==> src/rtl/icap_rb_pkg.sv <==
// Shared types and constants for the ICAP readback streamer: FSM states,
// datapath widths and the two TKEEP patterns the packer emits.
package icap_rb_pkg;

    typedef enum logic [2:0] {
        IDLE  = 3'd0,
        SETUP = 3'd1,
        READ  = 3'd2,
        DRAIN = 3'd3,
        HOLD  = 3'd4,
        DONE  = 3'd5
    } rb_state_t;

    localparam int ICAP_W = 32;
    localparam int AXIS_W = 64;
    localparam int KEEP_W = AXIS_W / 8;

    localparam logic [KEEP_W-1:0] TKEEP_FULL = 8'hFF;
    localparam logic [KEEP_W-1:0] TKEEP_HALF = 8'h0F;

endpackage

==> src/rtl/icap_readback_streamer_if.sv <==
// Readback AXI-Stream toward the PCIe bridge. Handshake: a beat transfers on a
// rising edge where tvalid and tready are both high; once tvalid is raised,
// tdata/tkeep/tlast hold steady until that transfer, and tvalid never waits on tready.
interface icap_readback_streamer_if;
    import icap_rb_pkg::*;

    logic [AXIS_W-1:0] xRb_AXIS_tdata;
    logic [KEEP_W-1:0] xRb_AXIS_tkeep;
    logic              xRb_AXIS_tlast;
    logic              xRb_AXIS_tvalid;
    logic              xRb_AXIS_tready;

    modport master (
        output xRb_AXIS_tdata,
        output xRb_AXIS_tkeep,
        output xRb_AXIS_tlast,
        output xRb_AXIS_tvalid,
        input  xRb_AXIS_tready
    );

    modport slave (
        input  xRb_AXIS_tdata,
        input  xRb_AXIS_tkeep,
        input  xRb_AXIS_tlast,
        input  xRb_AXIS_tvalid,
        output xRb_AXIS_tready
    );

endinterface

==> src/rtl/icap_rb_fifo.sv <==
// First-word-fall-through 32-bit FIFO exposing the two oldest words at once so
// the packer can pop a whole 64-bit beat; freeCount feeds the issue credit check.
module icap_rb_fifo
    import icap_rb_pkg::*;
#(
    parameter int DEPTH = 16
) (
    input  logic                     clk,
    input  logic                     rstN,
    input  logic                     push,
    input  logic [ICAP_W-1:0]        wrData,
    input  logic [1:0]               popCnt,
    output logic [ICAP_W-1:0]        rdData0,
    output logic [ICAP_W-1:0]        rdData1,
    output logic [$clog2(DEPTH):0]   count,
    output logic [$clog2(DEPTH):0]   freeCount
);
    localparam int PTR_W = $clog2(DEPTH);
    localparam int CNT_W = PTR_W + 1;

    logic [ICAP_W-1:0] mem [DEPTH];
    logic [PTR_W-1:0]  wrPtr;
    logic [PTR_W-1:0]  rdPtr;

    // Storage carries no reset; occupancy is defined purely by the pointers.
    always_ff @(posedge clk) begin
        if (push) begin
            mem[wrPtr] <= wrData;
        end
    end

    always_ff @(posedge clk or negedge rstN) begin
        if (!rstN) begin
            wrPtr <= '0;
            rdPtr <= '0;
            count <= '0;
        end else begin
            if (push) begin
                wrPtr <= wrPtr + PTR_W'(1);
            end
            rdPtr <= rdPtr + PTR_W'(popCnt);
            count <= count + CNT_W'(push) - CNT_W'(popCnt);
        end
    end

    assign rdData0   = mem[rdPtr];
    assign rdData1   = mem[rdPtr + PTR_W'(1)];
    assign freeCount = CNT_W'(DEPTH) - count;

endmodule

==> src/rtl/icap_readback_streamer.sv <==
// Streams ICAPE3 readback words out as 64-bit AXI-Stream beats; read issue is
// credit-limited by FIFO space minus words still in the ICAP pipeline.
module icap_readback_streamer
    import icap_rb_pkg::*;
#(
    parameter int FIFO_DEPTH   = 16,
    parameter int READ_LATENCY = 3,
    parameter int COUNT_W      = 24
) (
    input  logic                       AxiBusClock,
    input  logic                       xAxiBusReset_n,
    input  logic                       xCmdValid,
    output logic                       xCmdReady,
    input  logic [COUNT_W-1:0]         xCmdWordCount,
    output logic                       xIcapCsib,
    output logic                       xIcapRdwrb,
    input  logic                       xIcapAvail,
    input  logic [ICAP_W-1:0]          xIcapO,
    icap_readback_streamer_if.master   xRb,
    output logic                       xBusy,
    output logic                       xDone,
    output rb_state_t                  dbgState
);
    localparam int CNT_W = $clog2(FIFO_DEPTH) + 1;
    localparam int LAT_W = $clog2(READ_LATENCY + 1);

    rb_state_t state, stateNext;

    logic [COUNT_W-1:0]      remaining;
    logic [COUNT_W-1:0]      beatsLeft;
    logic                    lastOdd;
    logic [COUNT_W:0]        countPlusOne;
    logic [READ_LATENCY-1:0] inFlightSr;
    logic [LAT_W-1:0]        inFlight;
    logic                    cmdFire;
    logic                    issue;
    logic                    drainDone;

    logic [ICAP_W-1:0] rdData0, rdData1;
    logic [CNT_W-1:0]  fifoCount, fifoFree;
    logic [1:0]        popCnt;

    logic [AXIS_W-1:0] axisData;
    logic [KEEP_W-1:0] axisKeep;
    logic              axisLast;
    logic              axisValid;
    logic              beatFire;
    logic              loadBeat;
    logic              needOne;
    logic [COUNT_W-1:0] loadBeatsLeft;

    icap_rb_fifo #(.DEPTH(FIFO_DEPTH)) uFifo (
        .clk       (AxiBusClock),
        .rstN      (xAxiBusReset_n),
        .push      (inFlightSr[READ_LATENCY-1]),
        .wrData    (xIcapO),
        .popCnt    (popCnt),
        .rdData0   (rdData0),
        .rdData1   (rdData1),
        .count     (fifoCount),
        .freeCount (fifoFree)
    );

    always_comb begin
        inFlight = '0;
        for (int i = 0; i < READ_LATENCY; i++) begin
            inFlight = inFlight + LAT_W'(inFlightSr[i]);
        end
    end

    assign cmdFire      = xCmdValid && (state == IDLE);
    assign countPlusOne = {1'b0, xCmdWordCount} + (COUNT_W + 1)'(1);
    // A slot is only spent when the FIFO can still absorb every word already in flight.
    assign issue        = (state == READ) && xIcapAvail && (remaining != '0)
                          && (fifoFree > CNT_W'(inFlight));
    assign beatFire     = axisValid && xRb.xRb_AXIS_tready;
    assign drainDone    = (inFlight == '0) && (fifoCount == '0)
                          && ((beatsLeft == '0) || (beatFire && axisLast));

    always_ff @(posedge AxiBusClock or negedge xAxiBusReset_n) begin
        if (!xAxiBusReset_n) begin
            state <= IDLE;
        end else begin
            state <= stateNext;
        end
    end

    always_comb begin
        stateNext  = state;
        xCmdReady  = (state == IDLE);
        xIcapCsib  = !issue;
        xIcapRdwrb = (state == SETUP) || (state == READ) || (state == DRAIN);
        xBusy      = (state == SETUP) || (state == READ) || (state == DRAIN) || (state == HOLD);
        xDone      = (state == DONE);
        case (state)
            IDLE:    if (cmdFire) stateNext = (xCmdWordCount != '0) ? SETUP : DONE;
            SETUP:   stateNext = READ;
            READ:    if (issue && (remaining == COUNT_W'(1))) stateNext = DRAIN;
            DRAIN:   if (drainDone) stateNext = HOLD;
            HOLD:    stateNext = DONE;
            DONE:    stateNext = IDLE;
            default: stateNext = IDLE;
        endcase
    end

    always_ff @(posedge AxiBusClock or negedge xAxiBusReset_n) begin
        if (!xAxiBusReset_n) begin
            remaining  <= '0;
            beatsLeft  <= '0;
            lastOdd    <= 1'b0;
            inFlightSr <= '0;
        end else begin
            inFlightSr <= READ_LATENCY'({inFlightSr, issue});
            if (cmdFire) begin
                remaining <= xCmdWordCount;
                beatsLeft <= countPlusOne[COUNT_W:1];
                lastOdd   <= xCmdWordCount[0];
            end else begin
                if (issue) remaining <= remaining - COUNT_W'(1);
                if (beatFire) beatsLeft <= beatsLeft - COUNT_W'(1);
            end
        end
    end

    // Beats remaining once the beat now on the bus (if any) has gone.
    assign loadBeatsLeft = axisValid ? (beatsLeft - COUNT_W'(1)) : beatsLeft;
    assign needOne       = (loadBeatsLeft == COUNT_W'(1)) && lastOdd;
    assign loadBeat      = ((state == READ) || (state == DRAIN))
                           && (!axisValid || xRb.xRb_AXIS_tready)
                           && (loadBeatsLeft != '0)
                           && (needOne ? (fifoCount >= CNT_W'(1)) : (fifoCount >= CNT_W'(2)));
    assign popCnt        = loadBeat ? (needOne ? 2'd1 : 2'd2) : 2'd0;

    always_ff @(posedge AxiBusClock or negedge xAxiBusReset_n) begin
        if (!xAxiBusReset_n) begin
            axisData  <= '0;
            axisKeep  <= '0;
            axisLast  <= 1'b0;
            axisValid <= 1'b0;
        end else if (loadBeat) begin
            axisValid <= 1'b1;
            axisData  <= {(needOne ? {ICAP_W{1'b0}} : rdData1), rdData0};
            axisKeep  <= needOne ? TKEEP_HALF : TKEEP_FULL;
            axisLast  <= (loadBeatsLeft == COUNT_W'(1));
        end else if (beatFire) begin
            axisValid <= 1'b0;
            axisLast  <= 1'b0;
        end
    end

    assign xRb.xRb_AXIS_tdata  = axisData;
    assign xRb.xRb_AXIS_tkeep  = axisKeep;
    assign xRb.xRb_AXIS_tlast  = axisLast;
    assign xRb.xRb_AXIS_tvalid = axisValid;
    assign dbgState            = state;

endmodule

==> src/flat_wrapper.sv <==
// flat-port wrapper written by rule: the top's interface ports become plain ports
module icap_readback_streamer_flat import icap_rb_pkg::*;
#(
    parameter int FIFO_DEPTH   = 16,
    parameter int READ_LATENCY = 3,
    parameter int COUNT_W      = 24
)
  (AxiBusClock, xAxiBusReset_n, xCmdValid, xCmdReady, xCmdWordCount, xIcapCsib, xIcapRdwrb, xIcapAvail, xIcapO, xBusy, xDone, dbgState, xRb_xRb_AXIS_tdata, xRb_xRb_AXIS_tkeep, xRb_xRb_AXIS_tlast, xRb_xRb_AXIS_tvalid, xRb_xRb_AXIS_tready);
  icap_readback_streamer_if xRb_i ();
  input  logic AxiBusClock;
  input  logic xAxiBusReset_n;
  input  logic xCmdValid;
  output logic xCmdReady;
  input  logic [COUNT_W-1:0] xCmdWordCount;
  output logic xIcapCsib;
  output logic xIcapRdwrb;
  input  logic xIcapAvail;
  input  logic [ICAP_W-1:0] xIcapO;
  output logic xBusy;
  output logic xDone;
  output rb_state_t dbgState;
  output wire logic [$bits(xRb_i.xRb_AXIS_tdata)-1:0] xRb_xRb_AXIS_tdata;
  output wire logic [$bits(xRb_i.xRb_AXIS_tkeep)-1:0] xRb_xRb_AXIS_tkeep;
  output wire logic [$bits(xRb_i.xRb_AXIS_tlast)-1:0] xRb_xRb_AXIS_tlast;
  output wire logic [$bits(xRb_i.xRb_AXIS_tvalid)-1:0] xRb_xRb_AXIS_tvalid;
  input wire logic [$bits(xRb_i.xRb_AXIS_tready)-1:0] xRb_xRb_AXIS_tready;
  assign xRb_xRb_AXIS_tdata = xRb_i.xRb_AXIS_tdata;
  assign xRb_xRb_AXIS_tkeep = xRb_i.xRb_AXIS_tkeep;
  assign xRb_xRb_AXIS_tlast = xRb_i.xRb_AXIS_tlast;
  assign xRb_xRb_AXIS_tvalid = xRb_i.xRb_AXIS_tvalid;
  assign xRb_i.xRb_AXIS_tready = xRb_xRb_AXIS_tready;
  icap_readback_streamer #(.FIFO_DEPTH(FIFO_DEPTH), .READ_LATENCY(READ_LATENCY), .COUNT_W(COUNT_W)) u_core (.AxiBusClock(AxiBusClock), .xAxiBusReset_n(xAxiBusReset_n), .xCmdValid(xCmdValid), .xCmdReady(xCmdReady), .xCmdWordCount(xCmdWordCount), .xIcapCsib(xIcapCsib), .xIcapRdwrb(xIcapRdwrb), .xIcapAvail(xIcapAvail), .xIcapO(xIcapO), .xRb(xRb_i), .xBusy(xBusy), .xDone(xDone), .dbgState(dbgState));
endmodule
==> config.mk <==
export PLATFORM = ihp-sg13g2
export DESIGN_NAME = icap_readback_streamer_flat
export DESIGN_NICKNAME = d
export VERILOG_FILES = /design/src/rtl/icap_rb_pkg.sv /design/src/rtl/icap_readback_streamer_if.sv /design/src/rtl/icap_rb_fifo.sv /design/src/rtl/icap_readback_streamer.sv /design/src/flat_wrapper.sv
export SDC_FILE = /design/constraint.sdc
export NUM_CORES = 1
export LEC_CHECK = 0
export BUFFER_PORTS_ARGS = -buffer_cell sg13g2_buf_4
export CORE_ASPECT_RATIO = 0.5
export CORE_MARGIN = 22
export CORE_UTILIZATION = 53
export DETAILED_ROUTE_END_ITERATION = 8
export GPL_ROUTABILITY_DRIVEN = 0
export GPL_TIMING_DRIVEN = 0
export PLACE_DENSITY = 0.85
export SLEW_MARGIN = 10
export SYNTH_ARGS = -nofsm -noshare
export SYNTH_HDL_FRONTEND = slang
export SYNTH_SLANG_ARGS = --single-unit
==> constraint.sdc <==
create_clock -name AxiBusClock -period 1.7 [get_ports AxiBusClock]
set_input_delay 0.34 -clock AxiBusClock [delete_from_list [all_inputs] [get_ports AxiBusClock]]
set_output_delay 0.34 -clock AxiBusClock [all_outputs]
set_load 0.02 [all_outputs]
# After elaboration in Yosys (flattened, before gate mapping)
# Memory sizes are Yosys's and may differ from the RTL's. A register that Yosys moved wholly into a read port is not among the register bits.
# Index checks and enable logic that the tools add are counted.
[totals]
reg_bits = 142
input_bits = 61
mem_bits_rw = 512
elab_cells = 90
mem_count = 1
[classes]
magnitude_cmp = 3
muxes = 20
reduce_logical = 33
eq_ne = 10
addsub = 11
[memory_table]
columns = ["memory", "depth", "width", "read_ports", "rd_ports_with_merged_regs", "wr", "line", "source"]
rows = [
  ["u_core.uFifo.mem", 16, 32, 2, 1, 1, "icap_rb_fifo.sv:21", "logic [ICAP_W-1:0] mem [DEPTH];"],
]
[ops]
columns = ["operator", "n"]
rows = [
  ["24-bit two-way mux", 5],
  ["24-bit nonzero test", 3],
  ["24-bit by 1-bit == test with 1-bit output, second input constant", 2],
  ["24-bit by 1-bit subtractor with 24-bit output, second input constant", 2],
  ["32-bit two-way mux", 1],
  ["24-bit by 1-bit adder with 25-bit output, second input constant", 1],
  ["24-bit zero test", 1],
  ["3-bit one-hot mux with 5 select lines", 1],
  ["1-bit logical AND", 13],
  ["3-bit two-way mux", 4],
  ["4-bit by 1-bit adder with 4-bit output, second input constant", 2],
  ["8-bit two-way mux", 1],
  ["3-bit by 2-bit == test with 1-bit output, second input constant", 2],
  ["3-bit == test, second input constant", 2],
  ["1-bit logical OR", 6],
  ["1-bit two-way mux", 6],
  ["2-bit nonzero test", 3],
  ["5-bit by 1-bit adder with 5-bit output", 1],
  ["5-bit by 1-bit >= comparator with 1-bit output, second input constant", 1],
  ["5-bit by 2-bit >= comparator with 1-bit output, second input constant", 1],
  ["5-bit by 2-bit greater-than comparator with 1-bit output", 1],
  ["5-bit zero test", 1],
  ["5-bit by 2-bit subtractor with 5-bit output", 1],
  ["5-bit subtractor, first input constant", 1],
  ["other kinds (11)", 15],
]

# Longest topological paths before layout
# Gate-level depths: netlist of the first run.
[logic_depth]
ltp_word = 8
ltp_mapped = 13
mapped_depth_nobuf = 7

# Hierarchy
# A second synthesis of the first run with hierarchy kept.
[unflattened]
hier_cells = 2640
area_unflattened_um2 = 64356.9
[modules_own_cells]
columns = ["module", "seq_area_each_um2", "cells_each", "area_each_um2", "n_inst"]
rows = [
  ["icap_rb_fifo", 25719.1, 1927, 52257.0, 1],
  ["icap_readback_streamer", 6025.6, 713, 12099.9, 1],
]

# Worst setup path after synthesis of the first run
# Ideal clock, no wire load.
[synth_path]
path_kind = "input to register"
start = "input port xCmdWordCount[1]"
end = "register u_core.beatsLeft[22]"
arrival_time_ns = 1.574
path_slack_ns = -0.003
setup_ns = 0.129
path_stages = 11
path_buffers = 4
required_time_ns = 1.571
path_cell_list = "buf_8 and4_1 buf_8 nand4_1 buf_4 nor4_2 nand4_1 buf_4 nor4_2 xnor2_1 a21oi_1"
[synth_between]
elab_chain_len = 2
[synth_rtl]
columns = ["element", "line", "source"]
rows = [
  ["from (decl)", "flat_wrapper.sv:14", "input logic [COUNT_W-1:0] xCmdWordCount;"],
  ["24-bit by 1-bit adder with 25-bit output", "icap_readback_streamer.sv:72", "assign countPlusOne = {1'b0, xCmdWordCount} + (COUNT_W + 1)'(1);"],
  ["24-bit two-way mux", "icap_readback_streamer.sv:114", "if (cmdFire) begin"],
  ["to (signal assigned)", "icap_readback_streamer.sv:116", "beatsLeft <= countPlusOne[COUNT_W:1];"],
  ["to (signal assigned)", "icap_readback_streamer.sv:120", "if (beatFire) beatsLeft <= beatsLeft - COUNT_W'(1);"],
  ["to (decl)", "icap_readback_streamer.sv:30", "logic [COUNT_W-1:0] beatsLeft;"],
]
# Every way passes these cells.
# A chain may end at the register's enable or synchronous reset.

==> results by group, run 1 <==
Status
  • Status: complete, but fails checks
  • Failing checks: max-fanout violations, negative setup slack

Worst setup path
  • Crit path capture: u_core.xRb.xRb_AXIS_tdata[12]$_DFFE_PN0P_
  • Critical Path Source: u_core.uFifo.rdPtr[2]$_DFF_PN0_
  • R2R Path End: u_core.xRb.xRb_AXIS_tdata[12]$_DFFE_PN0P_
  • R2R Setup Slk: -170 ps
  • CP Data Required Time: 1920 ps
  • R2R cell count: 6
  • Crit path kind: register to register
  • Arr. time, crit path: roughly 2100 ps
  • Reg2reg start: u_core.uFifo.rdPtr[2]$_DFF_PN0_
  • Crit path capture type: register
  • Worst-path fanout max: 8
  • Startpoint class of the critical path: register

Yosys
  • Synth Flop Type: dfrbpq_1
  • Top post-synthesis cells by area: dfrbpq_1, mux4_1, mux2_1
  • Mapped Avg Cell Area: 25.0 um^2
  • Synthesis Warnings: 2
  • Syn Inst Count: 2480
  • Post-synth cell types: 36
  • Commonest cells post-synth: dfrbpq_1, mux2_1, mux4_1
  • Seq/Total Area, Yosys: 51.1%
  • Count leader, synth: dfrbpq_1
  • Post-synth top area cell: dfrbpq_1
  • Synthesized area: 62100 um^2
  • Number of synthesized register bits: 648
  • Area share of the largest cell type after synthesis: 51.1%

Placement
  • HPWL Detailed: 123000 um
  • Placed Cells: 3286
  • PortBufs: 89
  • Placement Setup Slack: -1010 ps

Power and ir drop
  • Switching Fraction: 26.9%
  • Cell Int Power: 0.0530 W
  • Sw Pwr: 0.0195 W
  • Maximum VDD drop: 14.1 mV
  • P_leak: 3110 nW
  • Clk pwr share: 20.3%
  • Seq pwr share: 45.2%
  • PD cells: 939 nW/um^2
  • Comb power frac: 34.5%
  • Pwr Total: 0.0724 W

Timing
  • Final period utilization: 110%
  • Final Hold Slack: about 170 ps
  • Peak Freq: 536 MHz
  • Max-slew violation count: 0
  • Final min period: around 1900 ps
  • Worst Clk Skew: about 13 ps
  • PnR worst setup slack: -167 ps
  • Max-fanout violation count: 1
  • Relative slew slack: 79.4%
  • Final setup vio count: 134
  • Worst-Margin Slew: 516 ps
  • RSZ-0062 raised after global routing: yes
  • Endpoints failing hold: 0

Global routing
  • Initial antenna violation count: 0
  • First-pass GRT wire length: 239000 um
  • GR Overflow Total: 0
  • Vias in the first global route: 25.5k
  • Largest net degree at the start of global routing: 17
  • Total GRT Usage: 14.4%

Route
  • Initial DRC Count: 2800
  • Drt total wl: ~180000 um
  • WL/cell: 51.8 um
  • DRC Markers: 0
  • Pre-antenna DRT Iters: 5
  • Antenna-violating nets left: 0
  • Vias post-DR: 26.7k
  • Vias per Instance: 7.68

Die
  • Num tapcells: 0
  • IO Pins: around 140
  • Die ar.: around 150000 um^2
  • Die Wd: around 530 um
  • Core area: 115000 um^2
  • Row cnt: 63
  • Die H: approximately 290 um
  • Starting density of the core: 53.9%

Finish
  • Synthesis-to-finish area growth: 24.2%
  • Layout cell share with drive strength beyond 1: 16.5%
  • # diodes: 0
  • Non-filler cells, final: 3479
  • # nets final: ~3.5k

Clock network
  • CTS buffer count: 98
  • H-tree depth: 4
  • Root Buffer: buf_16
  • Clk slew on worst S/H paths: about 30 ps
  • CTS tree: built
  • Clock Sink Count: 648
  • Clock buffer depth: 3
  • Clock Latency Late Sink: 350 ps

Run
  • Max-cap violations: 0

Hold path
  • Min-delay worst type: primary input to register
-- power by group through the flow --
stage                     Combinational [W]  Sequential, W  Clock (W)
after global placement               0.0200         0.0320          0
after detailed placement             0.0211         0.0323          0
final                                0.0250         0.0328     0.0147
after global routing                 0.0258         0.0331     0.0150
after floorplan                      0.0146         0.0315          0
after CTS                            0.0233         0.0323     0.0144
-- kinds of logic (layout without fill, tap and decap cells) --
logic type / after synthesis / count (layout) / share of synthesized area [%]
multiplexers: 858 / 858 / 34.5
flip-flops: 648 / 648 / 51.1
AND/OR/NAND/NOR: 363 / 363 / 5.21
buffers and inverters: 358 / 846 / 4.78
AO/OA/AOI/OAI: 197 / 197 / 3.10
XOR/XNOR: 55 / 55 / 1.29
other: 1 / 512 / 0.0117
-- area by class of cell --
type | count | area, um^2
Inverter | 39 | 230
Multi-Input combinational cell | 1473 | 27600
Clock buffer | 113 | 5130
Sequential cell | 648 | 31800
Buffer | 305 | 3210
Fill cell | 4481 | 38100
Tie cell | 512 | 3720
Timing Repair Buffer | 389 | 5480
-- metal layers --
metal / share of wire, % / routed length (um) / vias up / GRT usage, %
Metal2: 45 / 81500 / 13100 / 33.4
Metal5: 1.3 / 2310 / - / 0.302
Metal4: 11 / 19800 / 152 / 2.16
Metal1: - / - / 11500 / -
Metal3: 43 / 76700 / 2010 / 23.1
-- cells in the final DEF, fill, tap and decap left out, types with 13 or more instances in the layout --
cell type / instances
dfrbpq_1: 638
mux2_1: 563
tiehi: 512
buf_1: 302
mux4_1: 294
buf_4: 175
buf_16: 141
buf_2: 122
nand2_1: 102
o21ai_1: 93
buf_8: 67
nor2_1: 51
a21oi_1: 51
xnor2_1: 45
inv_1: 37
a22oi_1: 30
nand3_1: 29
nor2b_1: 25
nor3_1: 24
nand2b_1: 19
nand2_2: 18
nor4_2: 16
and2_1: 14
nor4_1: 13
-- how the worst min path moves through the flow --
stage,start,endpoint,slack (ps),cells after the start
floorplan,u_core.inFlightSr[0]$_DFF_PN0_,u_core.inFlightSr[1]$_DFF_PN0_,220,0
global placement,u_core.inFlightSr[1]$_DFF_PN0_,u_core.inFlightSr[2]$_DFF_PN0_,230,0
detailed placement,u_core.inFlightSr[0]$_DFF_PN0_,u_core.inFlightSr[1]$_DFF_PN0_,240,0
CTS,xCmdWordCount[1],u_core.remaining[1]$_DFFE_PN0P_,100,3
global route,xCmdWordCount[2],u_core.remaining[2]$_DFFE_PN0P_,120,3
finish,xCmdWordCount[1],u_core.remaining[1]$_DFFE_PN0P_,170,3
-- sequential cells by signal (all words and copies together) (netlist names), 4 cells and up --
name                       cells
u_core.uFifo.mem             512
u_core.xRb.xRb_AXIS_tdata     64
u_core.beatsLeft              24
u_core.remaining              24
u_core.uFifo.count             5
u_core.uFifo.rdPtr             4
u_core.uFifo.wrPtr             4
-- stage by stage --
step	setup TNS (ps)	area (um^2)	util [%]
6_report	-6350	77200	67.0
5_1_grt	-13510	77200	67.0
4_1_cts	-3810	76300	66.2
3_5_place_dp	-187890	68600	59.6
3_3_place_gp	-29420	67100	58.3
2_1_floorplan	0	65800	-
-- critical path, stage by stage, from the launching register on --
cell      delay, ps
dfrbpq_2        260
buf_1           230
buf_4           260
buf_1           250
buf_4           260
mux4_1          330
mux2_1          140
-- what timing repair did --
action,CTS,global route
endpoints found under the setup margin,536,465
resized for setup,405,115
setup buffers,76,33
hold buffers,0,0
pin swaps,30,38
No activity file was read; power rests on OpenSTA's default activity.
==> run 2, diff against run 1 <==
--- a/config.mk
+++ b/config.mk
@@ -13,6 +13,7 @@
 export GPL_ROUTABILITY_DRIVEN = 0
 export GPL_TIMING_DRIVEN = 0
 export PLACE_DENSITY = 0.85
+export SETUP_SLACK_MARGIN = 0.4
 export SLEW_MARGIN = 10
 export SYNTH_ARGS = -nofsm -noshare
 export SYNTH_HDL_FRONTEND = slang
==> results by group, run 2 (same netlist as run 1, synthesis figures left out) <==
Worst setup path
  • Crit path kind: register to register
  • Startpoint class of the critical path: register
  • R2R cell count: 9 (+3)
  • R2R Setup Slk: -300 ps (-130 ps)
  • R2R Path End: u_core.xRb.xRb_AXIS_tdata[19]$_DFFE_PN0P_
  • Arr. time, crit path: 2220 ps (+130 ps)
  • CP Data Required Time: 1930 ps (about the same)
  • Reg2reg start: u_core.uFifo.rdPtr[0]$_DFF_PN0_
  • Crit path capture type: register
  • Worst-path fanout max: 8 (unchanged)

Finish
  • # diodes: 0 (unchanged)
  • Fill cell count: 3905 (-13%)
  • Layout cell share with drive strength beyond 1: 19.7% (+3.2 points)
  • # nets final: 3602 (+2.1%)
  • Most common cell after layout, fill and taps aside: dfrbpq_1
  • Most flops, register: u_core.uFifo.mem
  • Largest register FFs: 512 (unchanged)
  • Synthesis-to-finish area growth: 30.2%
  • Reg area: 31800 um^2 (about the same)
  • Most frequent cells in the layout: dfrbpq_1, mux2_1, tiehi
  • Area taken by multi-input logic gates: 27700 um^2 (+0.39%)

Run
  • Max-cap violations: 0 (unchanged)

Clock network
  • CTS tree: built
  • H-tree depth: 4 (unchanged)
  • Clock buffer depth: 3 (unchanged)
  • CTS buffer count: 98 (unchanged)
  • CTS Hold Bufs: 0 (unchanged)
  • Clk slew on worst S/H paths: 30 ps (about the same)
  • Clock Latency Late Sink: 350 ps (about the same)
  • Root Buffer: buf_16
  • Clock Sink Count: 648 (unchanged)

Placement
  • HPWL Detailed: 125000 um (+1.4%)
  • Placement Setup Slack: -1140 ps (-133 ps)
  • PortBufs: 89 (unchanged)

Global routing
  • GR Overflow Total: 0 (unchanged)
  • Vias in the first global route: 25.9k (+1.7%)
  • Total GRT Usage: 15.1% (+0.63 points)
  • Largest net degree at the start of global routing: 17 (unchanged)
  • Initial antenna violation count: 0 (unchanged)
  • First-pass GRT wire length: 248000 um (+3.8%)

Timing
  • Worst Clk Skew: 13.7 ps (+1.03 ps)
  • RSZ-0062 raised after global routing: yes
  • Relative slew slack: 79.7% (+0.27 points)
  • PnR worst setup slack: -297 ps (-131 ps)
  • Final period utilization: 117% (+7.7 points)
  • Final min period: 2000 ps (+131 ps)
  • Worst-Margin Slew: 510 ps (-6.81 ps)
  • Final Hold Slack: 163 ps (-9.42 ps)
  • Max-fanout violation count: 1 (unchanged)
  • Final setup vio count: 125 (-6.7%)
  • Endpoints failing hold: 0 (unchanged)
  • Peak Freq: 501 MHz (-6.5%)
  • Max-slew violation count: 0 (unchanged)

Die
  • Starting density of the core: 53.9% (unchanged)
  • Die H: 286 um (unchanged)
  • Num tapcells: 0 (unchanged)
  • Die Wd: 528 um (unchanged)
  • Row cnt: 63 (unchanged)
  • Core area: 115000 um^2 (unchanged)
  • IO Pins: 143 (unchanged)
  • Die ar.: 151000 um^2 (unchanged)

Route
  • WL/cell: 58.2 um (+12%)
  • Vias post-DR: 28.9k (+8.2%)
  • WL Metal2: 88300 um (+8.4%)
  • DRC Markers: 0 (unchanged)
  • Antenna-violating nets left: 0 (unchanged)
  • Initial DRC Count: 3632 (+30%)
  • Drt total wl: 207000 um (+15%)
  • Vias per Instance: 8.13 (+5.9%)
  • Metal3 wire length: 82800 um (+7.9%)
  • Pre-antenna DRT Iters: 7 (+2)
  • Metal4 WL: 31100 um (+58%)

Status
  • Status: complete, but fails checks
  • Failing checks: max-fanout violations, negative setup slack

Hold path
  • Hold depth: 3 (unchanged)
  • Min-delay worst type: primary input to register
  • Hold endpoint: u_core.remaining[1]$_DFFE_PN0P_
  • HP Start: xCmdWordCount[1]

Power and ir drop
  • PD cells: 938 nW/um^2 (about the same)
  • Pwr Total: 0.0759 W (+4.8%)
  • P_leak: 3060 nW (-1.6%)
  • Maximum VDD drop: 10.7 mV (-24%)
run 2: power by group:
| part | internal, W | switching, W | total (W) |
|---|---|---|---|
| Clock | 0.00964 | 0.00528 | 0.0149 |
| Sequential | 0.0293 | 0.00380 | 0.0331 |
| Combinational | 0.0155 | 0.0123 | 0.0278 |
run 2: routing by layer:
metal	part of all wire, %	global-route usage, %
Metal4	15	2.98
Metal2	43	34.3
Metal3	40	23.9
Metal5	2.1	0.442
run 2: layout make-up:
class	count	share of cell area (%)
sequential	648	39.3
multi-input combinational	1473	34.3
timing repair buffer	450	9.53
clock buffer	113	6.34
buffer	319	5.64
tie	512	4.60
inverter	39	0.303
run 2: per-stage QoR:
step	cell area [um^2]	utilization, %	setup TNS [ps]	std cells
final	80900	70.2	-18210	3554
after global routing	80900	70.2	-26560	3554
after CTS	77900	67.6	-6750	3477
after detailed placement	69100	60.0	-193730	3286
after global placement	67600	58.7	-27720	3080
after floorplan	66300	-	0	2991
run 2: repair_timing:
action                                  in CTS  in global routing
endpoints found under the setup margin     664                640
resized for setup                          487                282
endpoints found under the hold margin        0                  0
setup buffers                               78                 77
pin swaps                                   53                 33
run 2: worst max path at each step:
stage	startpoint	end	slack [ps]	cells after the start
6_report	u_core.uFifo.rdPtr[0]$_DFF_PN0_	u_core.xRb.xRb_AXIS_tdata[19]$_DFFE_PN0P_	-300	9
5_1_grt	u_core.remaining[20]$_DFFE_PN0P_	xIcapCsib	-400	10
4_1_cts	u_core.dbgState[0]$_DFFE_PN0P_	xIcapCsib	-240	11
3_5_place_dp	u_core.uFifo.rdPtr[0]$_DFF_PN0_	u_core.xRb.xRb_AXIS_tdata[43]$_DFFE_PN0P_	-1140	10
3_3_place_gp	u_core.uFifo.rdPtr[2]$_DFF_PN0_	u_core.xRb.xRb_AXIS_tdata[61]$_DFFE_PN0P_	-700	8
2_1_floorplan	xCmdWordCount[0]	u_core.beatsLeft[22]$_DFFE_PN0P_	60	11
run 2: critical path, cell delays in order, from the launching register on:
cell and delay, ps:
dfrbpq_1 190, buf_1 120, buf_4 170, buf_4 150, buf_8 110, buf_2 160, buf_4 250, mux4_1 320
mux4_1 260, mux2_1 140
==> run 3, diff against run 2 <==
--- a/config.mk
+++ b/config.mk
@@ -13,8 +13,8 @@
 export GPL_ROUTABILITY_DRIVEN = 0
 export GPL_TIMING_DRIVEN = 0
 export PLACE_DENSITY = 0.85
-export SETUP_SLACK_MARGIN = 0.4
 export SLEW_MARGIN = 10
 export SYNTH_ARGS = -nofsm -noshare
 export SYNTH_HDL_FRONTEND = slang
 export SYNTH_SLANG_ARGS = --single-unit
+export TNS_END_PERCENT = 30
==> results by group, run 3 (same netlist as run 1, synthesis figures left out) <==
Timing
  • PnR worst setup slack: -209 ps (+88.5 ps)
  • Relative slew slack: 79.8% (+0.11 points)
  • Final Hold Slack: 179 ps (+16.2 ps)
  • Final period utilization: 112% (-5.2 points)
  • Peak Freq: 524 MHz (+4.6%)
  • Worst-Margin Slew: 507 ps (-2.70 ps)
  • Fin Setup TNS: -8850 ps (+9350 ps)
  • Final min period: 1910 ps (-88.5 ps)
  • Worst Clk Skew: 10.8 ps (-2.86 ps)
  • Endpoints failing hold: 0 (unchanged)
  • Max-fanout violation count: 1 (unchanged)
  • Final setup vio count: 177 (+42%)
  • Max-slew violation count: 0 (unchanged)
  • RSZ-0062 raised after global routing: yes

Worst setup path
  • R2R Path End: u_core.xRb.xRb_AXIS_tdata[31]$_DFFE_PN0P_
  • R2R Setup Slk: -210 ps (+90 ps)
  • Crit path kind: register to register
  • R2R cell count: 7 (-2)
  • CP max-delay cell: buf_2
  • CP Data Required Time: 1920 ps (about the same)
  • CP cell instances: buf_1 > buf_1 > buf_1 > buf_2 > mux4_1 > mux4_1 > mux2_1
  • CP most frequent cell: buf_1
  • Crit path capture type: register
  • Worst-path fanout max: 8 (unchanged)
  • Startpoint class of the critical path: register
  • Critical Path Max Stage Delay: 370 ps (+50 ps)
  • Reg2reg start: u_core.uFifo.rdPtr[1]$_DFF_PN0_
  • Arr. time, crit path: 2130 ps (-90 ps)

Finish
  • Synthesis-to-finish area growth: 23.9%
  • Layout cell share with drive strength beyond 1: 16.1% (-3.6 points)
  • Most frequent cells in the layout: dfrbpq_1, mux2_1, tiehi
  • Largest register FFs: 512 (unchanged)
  • Most flops, register: u_core.uFifo.mem
  • Non-filler cells, final: 3477 (-2.2%)
  • Most common cell after layout, fill and taps aside: dfrbpq_1
  • # nets final: 3525 (-2.1%)
  • # diodes: 0 (unchanged)

Power and ir drop
  • PD cells: 935 nW/um^2 (-0.38%)
  • P_leak: 3110 nW (+1.8%)
  • Comb power frac: 34.2% (-2.5 points)
  • Clk pwr share: 20.3% (+0.6 points)
  • Seq pwr share: 45.5% (+1.8 points)
  • Switching Fraction: 26.7% (-1.5 points)
  • Maximum VDD drop: 16.8 mV (+57%)
  • Sw Pwr: 0.0192 W (-10%)
  • Cell Int Power: 0.0527 W (-3.3%)

Placement
  • Placed Cells: 3286 (unchanged)
  • PortBufs: 89 (unchanged)
  • HPWL Detailed: 123000 um (-1.3%)

Global routing
  • Vias in the first global route: 25.5k (-1.4%)
  • Global Route Metal2 Usage: 33.3% (-1.0 points)
  • Metal4 usage: 2.25% (-0.73 points)
  • Initial antenna violation count: 0 (unchanged)
  • Top Usage Layer GRT: Metal2
  • Total GRT Usage: 14.4% (-0.66 points)
  • GR Overflow Total: 0 (unchanged)
  • Largest net degree at the start of global routing: 17 (unchanged)
  • First-pass GRT wire length: 239000 um (-3.7%)
  • Grt Metal3 use: 23.1% (-0.81 points)

Route
  • Vias post-DR: 26.6k (-7.9%)
  • WL/cell: 51.0 um (-12%)
  • Initial DRC Count: 2662 (-27%)
  • Antenna-violating nets left: 0 (unchanged)
  • Pre-antenna DRT Iters: 5 (-2)
  • Drt total wl: 177000 um (-14%)
  • DRC Markers: 0 (unchanged)
  • Vias per Instance: 7.65 (-5.9%)

Die
  • Die ar.: 151000 um^2 (unchanged)
  • Core area: 115000 um^2 (unchanged)
  • Row cnt: 63 (unchanged)
  • IO Pins: 143 (unchanged)
  • Die H: 286 um (unchanged)
  • Die Wd: 528 um (unchanged)
  • Num tapcells: 0 (unchanged)
  • Starting density of the core: 53.9% (unchanged)

Clock network
  • CTS buffer count: 98 (unchanged)
  • Clock buffer depth: 3 (unchanged)
  • Clock Sink Count: 648 (unchanged)
  • Clock Latency Late Sink: 340 ps (about the same)
  • H-tree depth: 4 (unchanged)
  • CTS Hold Bufs: 0 (unchanged)
  • CTS tree: built
  • Clk slew on worst S/H paths: 30 ps (about the same)
  • Root Buffer: buf_16

Status
  • Status: complete, but fails checks
  • Failing checks: max-fanout violations, negative setup slack

Hold path
  • Hold endpoint: u_core.remaining[1]$_DFFE_PN0P_
  • HP Start: xCmdWordCount[1]
  • Min-delay worst type: primary input to register
  • Hold depth: 3 (unchanged)

Run
  • Max-cap violations: 0 (unchanged)
-- run 3: cell count changes in the layout (fill, tap and decap cells not counted), sizes merged --
cell,delta
buf,-77
-- run 3: metrics by stage --
step	util [%]	power (W)	instance area [um^2]	worst slack, ps
2_1_floorplan	-	0.0461	65800	41.5
3_3_place_gp	58.3	0.0520	67100	-605
3_5_place_dp	59.6	0.0534	68600	-1010
4_1_cts	66.2	0.0701	76200	-244
5_1_grt	66.8	0.0734	76900	-282
6_report	66.8	0.0719	76900	-209
-- run 3: power groups by stage --
stage          Sequential [W]  Clock, W  Combinational, W
4_1_cts                0.0323    0.0144            0.0233
5_1_grt                0.0330    0.0150            0.0254
2_1_floorplan          0.0315         0            0.0146
3_5_place_dp           0.0323         0            0.0211
6_report               0.0327    0.0146            0.0246
3_3_place_gp           0.0320         0            0.0200
-- run 3: layout make-up --
type,instances,area (um^2)
clock buffers,113,5130
flip-flops and latches,648,31800
plain buffers,306,3180
repair buffers,386,5310
tie cells,512,3720
multi-input cells,1473,27600
inverters,39,230
fillers,4506,38300
-- run 3: worst max path at each step --
stage                                          startpoint                                        end  slack [ps]  cells past startpoint
final                     u_core.uFifo.rdPtr[1]$_DFF_PN0_  u_core.xRb.xRb_AXIS_tdata[31]$_DFFE_PN0P_        -210                      7
after global routing      u_core.beatsLeft[8]$_DFFE_PN0P_  u_core.xRb.xRb_AXIS_tdata[31]$_DFFE_PN0P_        -280                     13
after CTS                  u_core.dbgState[0]$_DFFE_PN0P_                                  xIcapCsib        -240                     11
after detailed placement  u_core.uFifo.rdPtr[1]$_DFF_PN0_   u_core.xRb.xRb_AXIS_tdata[3]$_DFFE_PN0P_       -1010                      9
after global placement    u_core.uFifo.rdPtr[2]$_DFF_PN0_  u_core.xRb.xRb_AXIS_tdata[61]$_DFFE_PN0P_        -610                      8
after floorplan                          xCmdWordCount[1]           u_core.beatsLeft[22]$_DFFE_PN0P_          40                     11
-- run 3: repair_timing --
action                     CTS  global route
resized for setup          385           113
pin swaps                   25            35
setup endpoints to repair  536           482
setup buffers               74            31
-- run 3: layer usage --
layer,vias to the layer above,wire (um)
Metal5,-,2510
Metal4,152,17700
Metal3,1894,76600
Metal2,13100,80400
Metal1,11500,-
-- run 3: critical path, delay by kind of cell (launching register included) --
| kind | cells | cell delay [ps] |
|---|---|---|
| buffers and inverters | 4 | 890 |
| muxes | 3 | 720 |
| DFF | 1 | 170 |
